`src/rtl/cdr_tx_pkg.sv`:
```
`default_nettype none
// +----------------------------------------------------------------------+
// | cdr_tx_pkg : shared types and constants for the CDR transmit source  |
// | Rev 1.0                                                              |
// +----------------------------------------------------------------------+
package cdr_tx_pkg;

  typedef enum logic [1:0] {
    IDLE     = 2'd0,
    PREAMBLE = 2'd1,
    DATA     = 2'd2
  } tx_state_e;

  // PRBS7 (x^7 + x^6 + 1): feedback taps of a left-shifting 7-bit register.
  localparam int C_PRBS7_TAP_HI = 6;
  localparam int C_PRBS7_TAP_LO = 5;

  // Shared with the receive-side DCO so both ends agree on nominal UI and level.
  localparam logic signed [7:0] C_AMP_DEFAULT     = 8'sd64;
  localparam logic [31:0]       C_FCW_NOM_DEFAULT = 32'h8000_0000;

  function automatic logic prbs7_fb(input logic [6:0] state);
    return state[C_PRBS7_TAP_HI] ^ state[C_PRBS7_TAP_LO];
  endfunction

endpackage
`default_nettype wire

```
`src/rtl/nco_wrap.sv`:
```
`default_nettype none
// +----------------------------------------------------------------------+
// | nco_wrap : phase accumulator with carry-out strobe                   |
// | Rev 1.0                                                              |
// +----------------------------------------------------------------------+
module nco_wrap #(
  parameter int PHASE_BITS = 32
) (
  input  logic                  clk,
  input  logic                  rst_n,
  input  logic [PHASE_BITS-1:0] fcw,
  output logic                  strobe
);

  logic [PHASE_BITS-1:0] r_phase;
  logic [PHASE_BITS:0]   w_sum;

  assign w_sum  = {1'b0, r_phase} + {1'b0, fcw};
  assign strobe = w_sum[PHASE_BITS];

  always_ff @(posedge clk) begin
    if (!rst_n) begin
      r_phase <= '0;
    end else begin
      r_phase <= w_sum[PHASE_BITS-1:0];
    end
  end

endmodule
`default_nettype wire

```
`src/rtl/cdr_tx_symbol_gen.sv`:
```
`default_nettype none
// +----------------------------------------------------------------------+
// | cdr_tx_symbol_gen : NCO-timed NRZ serializer with preamble/PRBS fill |
// | Rev 1.0                                                              |
// +----------------------------------------------------------------------+
module cdr_tx_symbol_gen
  import cdr_tx_pkg::*;
#(
  parameter int                PHASE_BITS   = 32,
  parameter logic [PHASE_BITS-1:0] FCW_NOM  = PHASE_BITS'(C_FCW_NOM_DEFAULT),
  parameter logic signed [7:0] AMP          = C_AMP_DEFAULT,
  parameter int                PREAMBLE_LEN = 16,
  parameter logic [6:0]        PRBS_SEED    = 7'h7F
) (
  input  logic               clk,
  input  logic               rst_n,
  input  logic signed [31:0] fcw_ofs,
  input  logic [7:0]         s_data,
  input  logic               s_last,
  input  logic               s_valid,
  output logic               s_ready,
  output logic               sym_en,
  output logic signed [7:0]  y_n,
  output logic               tx_bit,
  output logic               busy,
  output logic               underrun
);

  localparam logic [7:0] C_PRE_LEN = 8'(PREAMBLE_LEN);

  logic [PHASE_BITS-1:0] r_fcw;
  logic                  w_sym_en;

  tx_state_e         r_state, w_state_nxt;
  logic [6:0]        r_prbs;
  logic [7:0]        r_cnt;
  logic [3:0]        r_bitcnt;
  logic [7:0]        r_shreg;
  logic              r_cur_last;
  logic              r_hold_full;
  logic [7:0]        r_hold_data;
  logic              r_hold_last;
  logic              r_tx_bit;
  logic signed [7:0] r_y;
  logic              r_underrun;

  logic w_prbs_fb;
  logic w_bit;
  logic w_prbs_adv;
  logic w_load;
  logic w_pre_start;
  logic w_pre_step;
  logic w_shift;
  logic w_underrun_set;

  always_ff @(posedge clk) begin
    if (!rst_n) begin
      r_fcw <= FCW_NOM;
    end else begin
      r_fcw <= FCW_NOM + PHASE_BITS'(fcw_ofs);
    end
  end

  nco_wrap #(
    .PHASE_BITS (PHASE_BITS)
  ) u_nco (
    .clk    (clk),
    .rst_n  (rst_n),
    .fcw    (r_fcw),
    .strobe (w_sym_en)
  );

  assign w_prbs_fb = prbs7_fb(r_prbs);

  always_ff @(posedge clk) begin
    if (!rst_n) begin
      r_state <= IDLE;
    end else begin
      r_state <= w_state_nxt;
    end
  end

  always_comb begin
    w_state_nxt = r_state;
    if (w_sym_en) begin
      case (r_state)
        IDLE:     if (r_hold_full) w_state_nxt = PREAMBLE;
        PREAMBLE: if (r_cnt >= C_PRE_LEN) w_state_nxt = DATA;
        DATA:     if (r_bitcnt == 4'd8 && !r_hold_full) w_state_nxt = IDLE;
        default:  w_state_nxt = IDLE;
      endcase
    end
  end

  always_comb begin
    w_bit          = r_tx_bit;
    w_prbs_adv     = 1'b0;
    w_load         = 1'b0;
    w_pre_start    = 1'b0;
    w_pre_step     = 1'b0;
    w_shift        = 1'b0;
    w_underrun_set = 1'b0;
    if (w_sym_en) begin
      case (r_state)
        IDLE: begin
          if (r_hold_full) begin
            w_pre_start = 1'b1;
            w_bit       = 1'b1;
          end else begin
            w_prbs_adv = 1'b1;
            w_bit      = w_prbs_fb;
          end
        end
        PREAMBLE: begin
          if (r_cnt < C_PRE_LEN) begin
            w_pre_step = 1'b1;
            w_bit      = ~r_tx_bit;
          end else begin
            w_load = 1'b1;
            w_bit  = r_hold_data[7];
          end
        end
        DATA: begin
          if (r_bitcnt < 4'd8) begin
            w_shift = 1'b1;
            w_bit   = r_shreg[7];
          end else if (r_hold_full) begin
            w_load = 1'b1;
            w_bit  = r_hold_data[7];
          end else begin
            // Frame ends here; PRBS resumes from where it froze at frame start.
            w_prbs_adv     = 1'b1;
            w_bit          = w_prbs_fb;
            w_underrun_set = !r_cur_last;
          end
        end
        default: ;
      endcase
    end
  end

  always_ff @(posedge clk) begin
    if (!rst_n) begin
      r_prbs      <= PRBS_SEED;
      r_cnt       <= 8'd0;
      r_bitcnt    <= 4'd0;
      r_shreg     <= 8'd0;
      r_cur_last  <= 1'b0;
      r_hold_full <= 1'b0;
      r_hold_data <= 8'd0;
      r_hold_last <= 1'b0;
      r_tx_bit    <= 1'b0;
      r_y         <= 8'sd0;
      r_underrun  <= 1'b0;
    end else begin
      r_underrun <= w_underrun_set;
      if (w_sym_en) begin
        r_tx_bit <= w_bit;
        r_y      <= w_bit ? AMP : -AMP;
      end
      if (w_prbs_adv) begin
        r_prbs <= {r_prbs[5:0], w_prbs_fb};
      end
      if (w_pre_start) begin
        r_cnt <= 8'd1;
      end else if (w_pre_step) begin
        r_cnt <= r_cnt + 8'd1;
      end
      if (w_load) begin
        r_shreg    <= {r_hold_data[6:0], 1'b0};
        r_cur_last <= r_hold_last;
        r_bitcnt   <= 4'd1;
      end else if (w_shift) begin
        r_shreg  <= {r_shreg[6:0], 1'b0};
        r_bitcnt <= r_bitcnt + 4'd1;
      end
      // Drain and accept are mutually exclusive: accept needs the hold empty.
      if (w_load) begin
        r_hold_full <= 1'b0;
      end else if (s_valid && !r_hold_full) begin
        r_hold_full <= 1'b1;
        r_hold_data <= s_data;
        r_hold_last <= s_last;
      end
    end
  end

  assign s_ready  = !r_hold_full;
  assign sym_en   = w_sym_en;
  assign y_n      = r_y;
  assign tx_bit   = r_tx_bit;
  assign busy     = (r_state != IDLE);
  assign underrun = r_underrun;

endmodule
`default_nettype wire

```
`config.mk`:
```
export PLATFORM = asap7
export DESIGN_NAME = cdr_tx_symbol_gen
export DESIGN_NICKNAME = d
export VERILOG_FILES = /design/src/rtl/cdr_tx_pkg.sv /design/src/rtl/nco_wrap.sv /design/src/rtl/cdr_tx_symbol_gen.sv
export SDC_FILE = /design/constraint.sdc
export NUM_CORES = 1
export LEC_CHECK = 0
export BUFFER_PORTS_ARGS = -buffer_cell BUFx2_ASAP7_75t_R
export CAP_MARGIN = 40
export CORE_UTILIZATION = 49
export CORNER = WC
export CTS_CLUSTER_DIAMETER = 15
export DETAILED_ROUTE_END_ITERATION = 16
export PLACE_DENSITY = 0.69
export SLEW_MARGIN = 15
export SYNTH_ARGS = -nofsm -noshare
export SYNTH_HDL_FRONTEND = slang
export SYNTH_SLANG_ARGS = --single-unit
export TNS_END_PERCENT = 1
```
`constraint.sdc`:
```
# times in ps, capacitances in fF
create_clock -name clk -period 745 [get_ports clk]
set_clock_uncertainty 5 [all_clocks]
set_input_delay 37.25 -clock clk [delete_from_list [all_inputs] [get_ports clk]]
set_output_delay 37.25 -clock clk [all_outputs]
set_load 2 [all_outputs]
```
==> results of run 1 <==
layout make-up:
type / instances / area (sq um)
Multi-Input combinational cell: 471 / 53.3
Clock buffer: 10 / 1.36
Inverter: 31 / 1.43
Fill cell: 912 / 74.1
Timing Repair Buffer: 170 / 12.5
Sequential cell: 107 / 31.2
Tap cell: 98 / 2.86
Tie cell: 6 / 0.262
Clock inverter: 6 / 0.875
worst max-delay path, delay by kind of cell, from the launching register on:
kind	cells	cell delay (ps)
AND/OR/NAND/NOR	3	133
AO/OA/AOI/OAI	2	87
flip-flops	1	94
adder cells (fa/ha/maj)	3	146
buffers and inverters	3	101
state kept, by name, indices dropped and copies added, names as in the netlist, 2 cells and up:
name	cells
r_shreg	7
r_prbs	7
r_bitcnt	4
r_fcw	32
r_hold_data	8
r_cnt	8
u_nco.r_phase	32
y_n	2
r_state	2
placed cells by master, fill, tap and decap left out, drive strengths merged, types with 8 or more instances in the layout:
cell type,synthesis,layout
AOI21,10,10
NOR2,14,14
XNOR2,33,33
MAJ,29,29
AND4,10,10
OA211,26,26
AO21,20,20
XOR2,32,32
AND3,10,10
OA21,37,37
DFFHQN,107,107
OAI21,13,13
OR2,29,29
BUF,43,180
OA22,10,10
NAND2,48,48
OR3,24,24
INV,31,36
OR4,8,8
AND2,78,78
power groups by stage:
stage | clock [uW] | sequential, uW | combinational (uW)
2_1_floorplan | 0 | 169 | 106
4_1_cts | 83.4 | 167 | 119
3_3_place_gp | 0 | 172 | 111
5_1_grt | 87.0 | 168 | 127
6_report | 82.0 | 166 | 121
3_5_place_dp | 0 | 172 | 112
worst paths after layout:
kind	cells past startpoint	slack, ps	from	end
hold reg to reg	1	74	r_cnt[4]	r_cnt[4]
hold / removal	4	7	fcw_ofs[22]	r_fcw[22]
setup reg to reg	10	99	r_fcw[0]	r_hold_data[5]
setup / recovery	11	33	r_fcw[0]	sym_en
per-layer routing:
| metal | vias to the layer above | GRT usage (%) |
|---|---|---|
| M7 | - | 0 |
| M6 | 0 | 0 |
| M5 | 0 | 2.38 |
| M4 | 42 | 1.88 |
| M3 | 205 | 15.7 |
| M2 | 3244 | 17.9 |
| M1 | 2518 | - |
cells by family (layout without fill, tap and decap cells):
kind of cell	count (synthesis)	count (layout)
adders and majority gates	30	30
buffers and inverters	74	217
AOI/OAI and AO/OA	149	149
DFF	107	107
other	1	6
xor gates and xnor gates	65	65
and+or+nand+nor	227	227
metrics by stage:
stage               area (sq um)  hold WS, ps  instances  total power, uW
finish                       104         7.03        899              369
detailed placement          93.0         49.8        766              284
floorplan                   89.8         25.5        658              276
global placement            93.0         49.4        766              283
CTS                          102        0.262        870              369
global route                 104       -0.762        899              382
timing repair:
| item | in CTS | in global routing |
|---|---|---|
| pin swaps | 1 | 2 |
| hold buffers | 84 | 26 |
| resized for setup | 1 | 0 |
| endpoints found under the hold margin | 42 | 26 |
| setup endpoints to repair | 1 | 1 |
| setup buffers | 4 | 3 |
==> results.json, run 1 <==
{
  "wl_per_cell_microns": 1.69,
  "rows": 49,
  "root_buffer": "BUFx4",
  "fp.dieArea_sq_um": 241,
  "finalHoldViolCount": 0,
  "place_congestion": 0.568,
  "core_sq_um": 178,
  "end_kind": "output pin",
  "cp_slowest_cell": "DFFHQNx1",
  "p_per_area_nw_per_um2": 3560,
  "synth-compound-area-share_pct": 20.6,
  "post-place-ws_ps": 48.7,
  "syn_avg_cell_area_sq_um": 0.137,
  "firstDrtPassIters": 3,
  "internal_power_uw": 251,
  "fin_crit_ps": 712,
  "die-width_microns": 15.5,
  "setup_ws_ps": 32.8,
  "cts.sinks": 107,
  "p_clk_share_pct": 22.2,
  "synth_seq_cells": 107,
  "h-tree-depth": 3,
  "fin_util_pct": 58.3,
  "p_sw_share_pct": 31.7,
  "dp_hpwl_microns": 1070,
  "power_leakage_uw": 1.23,
  "synth.top_cell.area_share_pct": 34.8,
  "insertion_delay_ps": 101,
  "ys.flop_type": "DFFHQNx1",
  "start_util_pct": 50.4,
  "num_vias": 6009,
  "cts_tree": "built",
  "synthAdderAreaFrac_pct": 4.48,
  "setup_viol": 0,
  "slew_violations": 0,
  "cp_data_arrival_time_ps": 670,
  "wl_m4_microns": 80,
  "max_freq_ghz": 1.40,
  "required_ps": 703,
  "ys_top_cells_by_area": "DFFHQNx1 (35%), AND2x2 (7.6%), XOR2x2 (5.7%)",
  "ant_nets": 0,
  "vias_per_cell": 6.68,
  "p_switching_uw": 117,
  "yosysWarnings": 1,
  "grtUsageTotal_pct": 7.78,
  "synth.yosys.seq_area_share_pct": 34.8,
  "max_cap_violations": 0,
  "drive_gt1_share_pct": 58.2,
  "maxSlewHeadroom_pct": 30.2,
  "synth_comb_area_leader": "simple AND/OR/NAND/NOR gates",
  "numCtsBuffers": 9,
  "synth_largest_area_cell": "DFFHQNx1",
  "drc": 0,
  "drt-m2-wl_microns": 638,
  "grt_max_degree": 53,
  "ys_types": 39,
  "tightest_slew_ps": 223,
  "clk_path_buf_depth": 2,
  "clkSlewWorstSetupHoldPaths_ps": 49,
  "dieHeight_microns": 15.5,
  "worst_path_largest_cell_delay_ps": 94,
  "num_antenna_cells": 0,
  "synth-simple-area-share_pct": 22.8,
  "synth-async-reset-ratio_pct": 0,
  "worst_setup_path_start_kind": "flop",
  "ys_top_cells_by_count": "DFFHQNx1 (107), AND2x2 (78), NAND2x1 (48), OA21x2 (37), BUFx2 (33)",
  "synthXorXnorAreaFrac_pct": 11.7,
  "critPathKind": "flop to output pin",
  "combinationalPowerShare_pct": 32.8,
  "wl_m3_microns": 753,
  "portBuffers": 50,
  "syn_area_sq_um": 89.6,
  "ioPinCount": 57,
  "gr-total-overflow": 0,
  "grt_pass1_wl_microns": 2530,
  "drtIter0Drc": 146,
  "path_cells": "NOR2x1, FAx1, MAJx2, MAJx2, OA221x2, OR5x1, AOI21x1, NOR2x1, BUFx6f, INVx6, BUFx2",
  "final.period_utilization_pct": 95.6,
  "rsz0062_at_grt": "false",
  "hold_class": "input port to flop",
  "synth_cells": 653,
  "peakVddDrop_mv": 1.10,
  "postRouteWirelength_microns": 1520,
  "yosysMostFrequentCell": "DFFHQNx1",
  "highest_layer": "M5",
  "grt_pass1_vias": 5722,
  "syn2layout_area_growth_pct": 15.9,
  "cp_max_fo": 18,
  "status": "finished, final reports clean",
  "nets": 841,
  "fin_tns_setup_ps": 0,
  "seq_power_share_pct": 45.1
}
No activity file was read; power rests on OpenSTA's default activity.
==> run 2: changes to the inputs <==
--- a/config.mk
+++ b/config.mk
@@ -11,7 +11,7 @@
 export CORNER = WC
 export CTS_CLUSTER_DIAMETER = 15
 export DETAILED_ROUTE_END_ITERATION = 16
-export PLACE_DENSITY = 0.69
+export PLACE_DENSITY = 0.66
 export SLEW_MARGIN = 15
 export SYNTH_ARGS = -nofsm -noshare
 export SYNTH_HDL_FRONTEND = slang
==> run 2 against run 1 <==
  * First-iteration DRC count grew 0.68%
  * Power shrank 2.9%
  * Via count shrank 1.1%
  * Utilization shrank 0.54 points
  * Final cell count shrank 1.2%
  * Clock power shrank 12%
  * Sequential power is essentially flat
  * Hold slack lost 0.43 ps
  * Critical path depth is the same
  * Combinational power is essentially flat
  * Largest cell class unchanged
  * Fmax grew 0.36%
  * Register-to-register slack lost 5 ps
==> results.json, run 2 (synthesis gave the netlist of run 1 again) <==
{
  "tightest_slew_ps": 210,
  "hold_class": "input port to flop",
  "fin_util_pct": 57.8,
  "ioPinCount": 57,
  "drc": 0,
  "syn2layout_area_growth_pct": 14.8,
  "wl_per_cell_microns": 1.68,
  "dp_hpwl_microns": 1070,
  "max_cap_violations": 0,
  "core_sq_um": 178,
  "clk_path_buf_depth": 2,
  "numCtsBuffers": 9,
  "whs_ps": 6.60,
  "setup_ws_ps": 35.4,
  "peakVddDrop_mv": 1.07,
  "num_vias": 5944,
  "post-place-ws_ps": 58.3,
  "required_ps": 703,
  "critPathKind": "flop to output pin",
  "drive_gt1_share_pct": 57.6,
  "min_to": "r_fcw[19]",
  "reg2regPathDepth": 10,
  "rows": 49,
  "p_clk_share_pct": 20.2,
  "cts.sinks": 107,
  "wl_m3_microns": 716,
  "r2r_slack_ps": 94,
  "clkSlewWorstSetupHoldPaths_ps": 53,
  "r2r_end": "r_hold_data[0]",
  "nFillCells": 921,
  "vias_per_cell": 6.69,
  "slew_violations": 0,
  "firstDrtPassIters": 4,
  "internal_power_uw": 241,
  "seq_area_sq_um": 31.2,
  "finalHoldViolCount": 0,
  "combinationalPowerShare_pct": 33.5,
  "fin_tns_setup_ps": 0,
  "ant_nets": 0,
  "cp_max_fo": 18,
  "path_cells": "NOR2x1, FAx1, MAJx2, MAJx2, OA221x2, OR5x1, AOI21x1, NOR2x1, BUFx6f, INVx6, BUFx2",
  "place_congestion": 0.557,
  "cts_tree": "built",
  "cp_slowest_cell": "DFFHQNx1",
  "p_sw_share_pct": 32.4,
  "r2r_start": "u_nco.r_phase[0]",
  "worstHoldStart": "fcw_ofs[19]",
  "status": "finished, final reports clean",
  "root_buffer": "BUFx4",
  "multi_input_area_sq_um": 53.3,
  "fp.dieArea_sq_um": 241,
  "wl_m4_microns": 71,
  "final.period_utilization_pct": 95.3,
  "final_common_cell": "BUFx2",
  "worst_setup_path_start_kind": "flop",
  "gr-total-overflow": 0,
  "rsz0062_at_grt": "false",
  "end_kind": "output pin",
  "instances_no_fill": 888,
  "drtIter0Drc": 147,
  "largestRegisters": "r_fcw x32, u_nco.r_phase x32",
  "p_switching_uw": 116,
  "setup_viol": 0,
  "drt-m2-wl_microns": 660,
  "die-width_microns": 15.5,
  "portBuffers": 50,
  "fin_crit_ps": 710,
  "postRouteWirelength_microns": 1490,
  "nets": 830,
  "insertion_delay_ps": 101,
  "num_antenna_cells": 0,
  "min_path_cells": 4,
  "start_util_pct": 50.4,
  "grt_pass1_wl_microns": 2500,
  "dieHeight_microns": 15.5,
  "h-tree-depth": 3,
  "power_leakage_uw": 1.21,
  "dp_cells": 766,
  "max_freq_ghz": 1.41,
  "cp_data_arrival_time_ps": 667,
  "maxSlewHeadroom_pct": 34.3,
  "worst_path_largest_cell_delay_ps": 94,
  "grt_pass1_vias": 5669,
  "layout_common_cells": "BUFx2 (158), DFFHQNx1 (107), AND2x2 (78), NAND2x1 (48), OA21x2 (37)",
  "highest_layer": "M5",
  "grt_max_degree": 55,
  "seq_power_share_pct": 46.4,
  "p_per_area_nw_per_um2": 3490,
  "grtUsageTotal_pct": 7.66
}
==> run 2: changes by cell type in the layout (fill, tap and decap cells not counted), sizes merged <==
cell | previous run | this run
BUF | 180 | 169
CKINVDC | 1 | 2
INV | 36 | 35
==> run 2: worst max-delay path, delay by kind of cell (launching register included) <==
| kind | cells | cell delay [ps] |
|---|---|---|
| adders and majority gates | 3 | 139 |
| buffers and inverters | 3 | 101 |
| DFF | 1 | 94 |
| and+or+nand+nor | 3 | 138 |
| AOI/OAI and AO/OA | 2 | 89 |
==> run 2: how the worst max path moves through the flow <==
stage | start | end | slack, ps | cells past startpoint
floorplan | r_fcw[0] | y_n[7] | 99 | 12
global placement | r_fcw[0] | r_state[1] | 69 | 11
detailed placement | r_fcw[0] | r_state[1] | 58 | 11
CTS | u_nco.r_phase[1] | sym_en | 8 | 11
global route | u_nco.r_phase[0] | sym_en | 5 | 11
finish | u_nco.r_phase[0] | sym_en | 35 | 11
==> run 2: power groups by stage <==
stage,sequential (uW),combinational (uW),clock (uW)
after floorplan,169,106,0
after global placement,172,111,0
after detailed placement,172,112,0
after CTS,166,119,74.3
after global routing,168,126,77.8
final,166,120,72.4
==> run 2: repair_timing <==
item                                    4_1_cts  5_1_grt
hold buffers                                 84       16
endpoints found under the setup margin        1        1
setup buffers                                 4        2
pin swaps                                     1        2
gates resized for setup                       0        0
hold endpoints to repair                     42       16
==> run 2: per-layer routing <==
metal	global-route usage (%)	up-vias
M1	-	2494
M2	18.2	3238
M3	15.0	176
M4	1.67	36
M5	2.43	0
M6	0	0
M7	0	-
==> run 2: layout make-up <==
cell class / instances / share of cell area [%]
tie cells: 6 / 0.255
repair buffers: 159 / 11.4
inverters: 31 / 1.39
well taps: 98 / 2.78
clock inverters: 6 / 1.05
multi-input cells: 471 / 51.9
flip-flops and latches: 107 / 30.3
clock buffers: 10 / 0.964
==> run 2: stage by stage <==
step | power, uW | instance area, sq um
floorplan | 276 | 89.8
CTS | 360 | 102
finish | 359 | 103
detailed placement | 284 | 93.0
global placement | 283 | 93.0
global route | 371 | 103
==> run 3: changes to the inputs <==
--- a/config.mk
+++ b/config.mk
@@ -12,8 +12,9 @@
 export CTS_CLUSTER_DIAMETER = 15
 export DETAILED_ROUTE_END_ITERATION = 16
 export PLACE_DENSITY = 0.66
-export SLEW_MARGIN = 15
 export SYNTH_ARGS = -nofsm -noshare
 export SYNTH_HDL_FRONTEND = slang
+export SYNTH_HIERARCHICAL = 1
+export SYNTH_MINIMUM_KEEP_SIZE = 0
 export SYNTH_SLANG_ARGS = --single-unit
 export TNS_END_PERCENT = 1
==> run 3 against run 2 <==
  * Final area rose by 3.8%
  * Via count rose by 6.2%
  * Flip-flop and latch count did not move
  * First-iteration DRC count fell by 2.7%
  * Worst setup slack got worse by 7.0 ps
  * Clock-buffer cell count did not move
  * Combinational power fell by 15%
  * Synthesized area rose by 2.7%
  * Utilization rose by 0.059 points
  * Routed wire length rose by 6.1%
  * Clock power rose by 18%
  * Final cell count rose by 11%
  * Critical path type is now flop to flop
  * Critical endpoint is now r_bitcnt[2]
  * Largest power group unchanged
==> results.json, run 3 <==
{
  "status": "finished, final reports clean",
  "p_clk_share_pct": 25.0,
  "portBuffers": 50,
  "post-place-ws_ps": 14.2,
  "firstDrtPassIters": 3,
  "cts_tree": "built",
  "postRouteWirelength_microns": 1580,
  "ys_top_cells_by_count": "DFFHQNx1 (107), AND2x2 (101), INVx1 (94), NAND2x1 (52), AO21x1 (44)",
  "synthXorXnorAreaFrac_pct": 8.94,
  "ant_nets": 0,
  "worst_setup_path_start_kind": "flop",
  "seq_power_share_pct": 45.3,
  "synth-async-reset-ratio_pct": 0,
  "synth_largest_area_cell": "DFFHQNx1",
  "clkSlewWorstSetupHoldPaths_ps": 55,
  "fin_tns_setup_ps": 0,
  "drtIter0Drc": 143,
  "layout_common_cells": "BUFx2 (171), DFFHQNx1 (107), AND2x2 (101), INVx1 (94), NAND2x1 (52)",
  "place_congestion": 0.536,
  "end_kind": "flop",
  "syn_area_sq_um": 92.0,
  "final_common_cell": "BUFx2",
  "final.period_utilization_pct": 96.2,
  "synth.top_cell.area_share_pct": 33.9,
  "cp_max_fo": 3,
  "power_leakage_uw": 1.33,
  "p_switching_uw": 107,
  "root_buffer": "BUFx4",
  "h-tree-depth": 3,
  "rows": 50,
  "tightest_slew_ps": 175,
  "grtUsageTotal_pct": 7.93,
  "gr-max-usage-layer": "M2",
  "core_sq_um": 184,
  "m4_usage_pct": 1.88,
  "peakVddDrop_mv": 1.04,
  "required_ps": 818,
  "max_cap_violations": 0,
  "critPathKind": "flop to flop",
  "die-width_microns": 15.7,
  "drt-m2-wl_microns": 681,
  "cp_data_arrival_time_ps": 790,
  "start_util_pct": 49.9,
  "m3_usage_pct": 16.4,
  "largestRegisters": "r_fcw x32, u_nco/r_phase x32",
  "num_vias": 6314,
  "drc": 0,
  "synth_seq_cells": 107,
  "vias_per_cell": 6.43,
  "setup_viol": 0,
  "wl_m3_microns": 778,
  "fin_crit_ps": 717,
  "max_freq_ghz": 1.40,
  "synth.yosys.seq_area_share_pct": 33.9,
  "rsz0062_at_grt": "true",
  "slew_violations": 0,
  "combinationalPowerShare_pct": 29.7,
  "num_antenna_cells": 0,
  "synth-simple-area-share_pct": 23.3,
  "dp_hpwl_microns": 1150,
  "grt_max_degree": 48,
  "hold_class": "input port to flop",
  "fp.dieArea_sq_um": 247,
  "grt_use_m2_pct": 17.7,
  "setup_ws_ps": 28.4,
  "grt_pass1_vias": 6136,
  "internal_power_uw": 235,
  "syn2layout_area_growth_pct": 16.0,
  "ys.flop_type": "DFFHQNx1",
  "nets": 922,
  "p_per_area_nw_per_um2": 3210,
  "synth_comb_area_leader": "simple AND/OR/NAND/NOR gates",
  "dieHeight_microns": 15.7,
  "drive_gt1_share_pct": 50.7,
  "yosysWarnings": 33,
  "grt_pass1_wl_microns": 2610,
  "nFillCells": 979,
  "p_sw_share_pct": 31.1,
  "ioPinCount": 57,
  "insertion_delay_ps": 102,
  "syn_avg_cell_area_sq_um": 0.127,
  "synthAdderAreaFrac_pct": 2.50,
  "cts.sinks": 107,
  "numCtsBuffers": 9,
  "clk_path_buf_depth": 2,
  "maxSlewHeadroom_pct": 45.2,
  "ys_types": 47,
  "yosysMostFrequentCell": "DFFHQNx1",
  "synth_cells": 722,
  "ys_top_cells_by_area": "DFFHQNx1 (34%), AND2x2 (9.6%), XNOR2x2 (6.8%)",
  "wl_per_cell_microns": 1.61,
  "multi_input_area_sq_um": 52.6,
  "finalHoldViolCount": 0,
  "fin_util_pct": 57.9,
  "synth-compound-area-share_pct": 22.4,
  "seq_area_sq_um": 31.2,
  "gr-total-overflow": 0,
  "wl_m4_microns": 74,
  "r2r_slack_ps": 28
}
==> run 3: cell types whose count changed after synthesis, sizes merged, moves of 13 or more <==
cell,before,now
OR3,24,8
INV,31,97
AO21,20,48
MAJ,29,16
XOR2,32,10
OR2,29,10
AND2,78,101
==> run 3: final cells by class <==
| type | instances | area share, % |
|---|---|---|
| clock inverters | 6 | 1.04 |
| clock buffers | 10 | 1.27 |
| tie cells | 6 | 0.246 |
| repair buffers | 176 | 12.1 |
| multi-input cells | 480 | 49.3 |
| inverters | 97 | 4.03 |
| flip-flops and latches | 107 | 29.2 |
| well taps | 100 | 2.73 |
==> run 3: path summary, 6_finish.rpt <==
path,startpoint,end,depth (start not counted)
setup / recovery,r_fcw[0],r_bitcnt[2],16
hold / removal,rst_n,r_shreg[7],2
setup reg to reg,r_fcw[0],r_bitcnt[2],16
hold reg to reg,r_cnt[4],r_cnt[4],1
==> run 3: logic make-up (layout without fill, tap and decap cells) <==
| family | Yosys count | count (layout) |
|---|---|---|
| simple gates | 236 | 236 |
| compound gates | 176 | 176 |
| buf+inv | 134 | 289 |
| flops | 107 | 107 |
| xor+xnor | 51 | 51 |
| fa+ha+maj | 17 | 17 |
| other cells | 1 | 6 |
==> run 3: what timing repair did <==
item / 4_1_cts / 5_1_grt
hold buffers: 90 / 21
endpoints found under the hold margin: 42 / 21
endpoints found under the setup margin: 0 / 17
setup buffers: 0 / 8
resized for setup: 0 / 1
==> run 3: routing by layer <==
metal	share of wire (%)	vias to the layer above
M7	0	-
M6	0	0
M5	3.1	0
M4	4.7	45
M3	49	179
M2	43	3413
M1	-	2677
==> run 3: metrics by stage <==
stage / hold slack (ps) / cells / total power, uW / cell area [sq um]
2_1_floorplan: 25.5 / 727 / 245 / 92.3
3_3_place_gp: 54.8 / 847 / 254 / 95.6
3_5_place_dp: 55.8 / 847 / 255 / 95.6
4_1_cts: 0.0854 / 953 / 342 / 105
5_1_grt: 0.229 / 982 / 354 / 107
6_report: 5.48 / 982 / 343 / 107
==> run 3: critical path, cell delays in order, from the launching register on <==
cell and delay, ps:
DFFHQNx1 83, INVx1 24, INVx1 21, NOR2x1 24, FAx1 39, MAJx2 54
OAI21x1 26, AO211x2 53, AOI221x1 35, OAI21x1 29, AO21x1 36, AO21x2 37
INVx1 20, OR4x1 60, OR3x1 57, XOR2x2 56, AND3x1 35
==> run 3: power groups by stage <==
stage / Clock, uW / Sequential (uW) / Combinational [uW]
floorplan: 0 / 160 / 85.8
global placement: 0 / 161 / 93.4
detailed placement: 0 / 161 / 93.7
CTS: 86.9 / 155 / 100
global route: 90.9 / 156 / 107
finish: 85.7 / 155 / 102
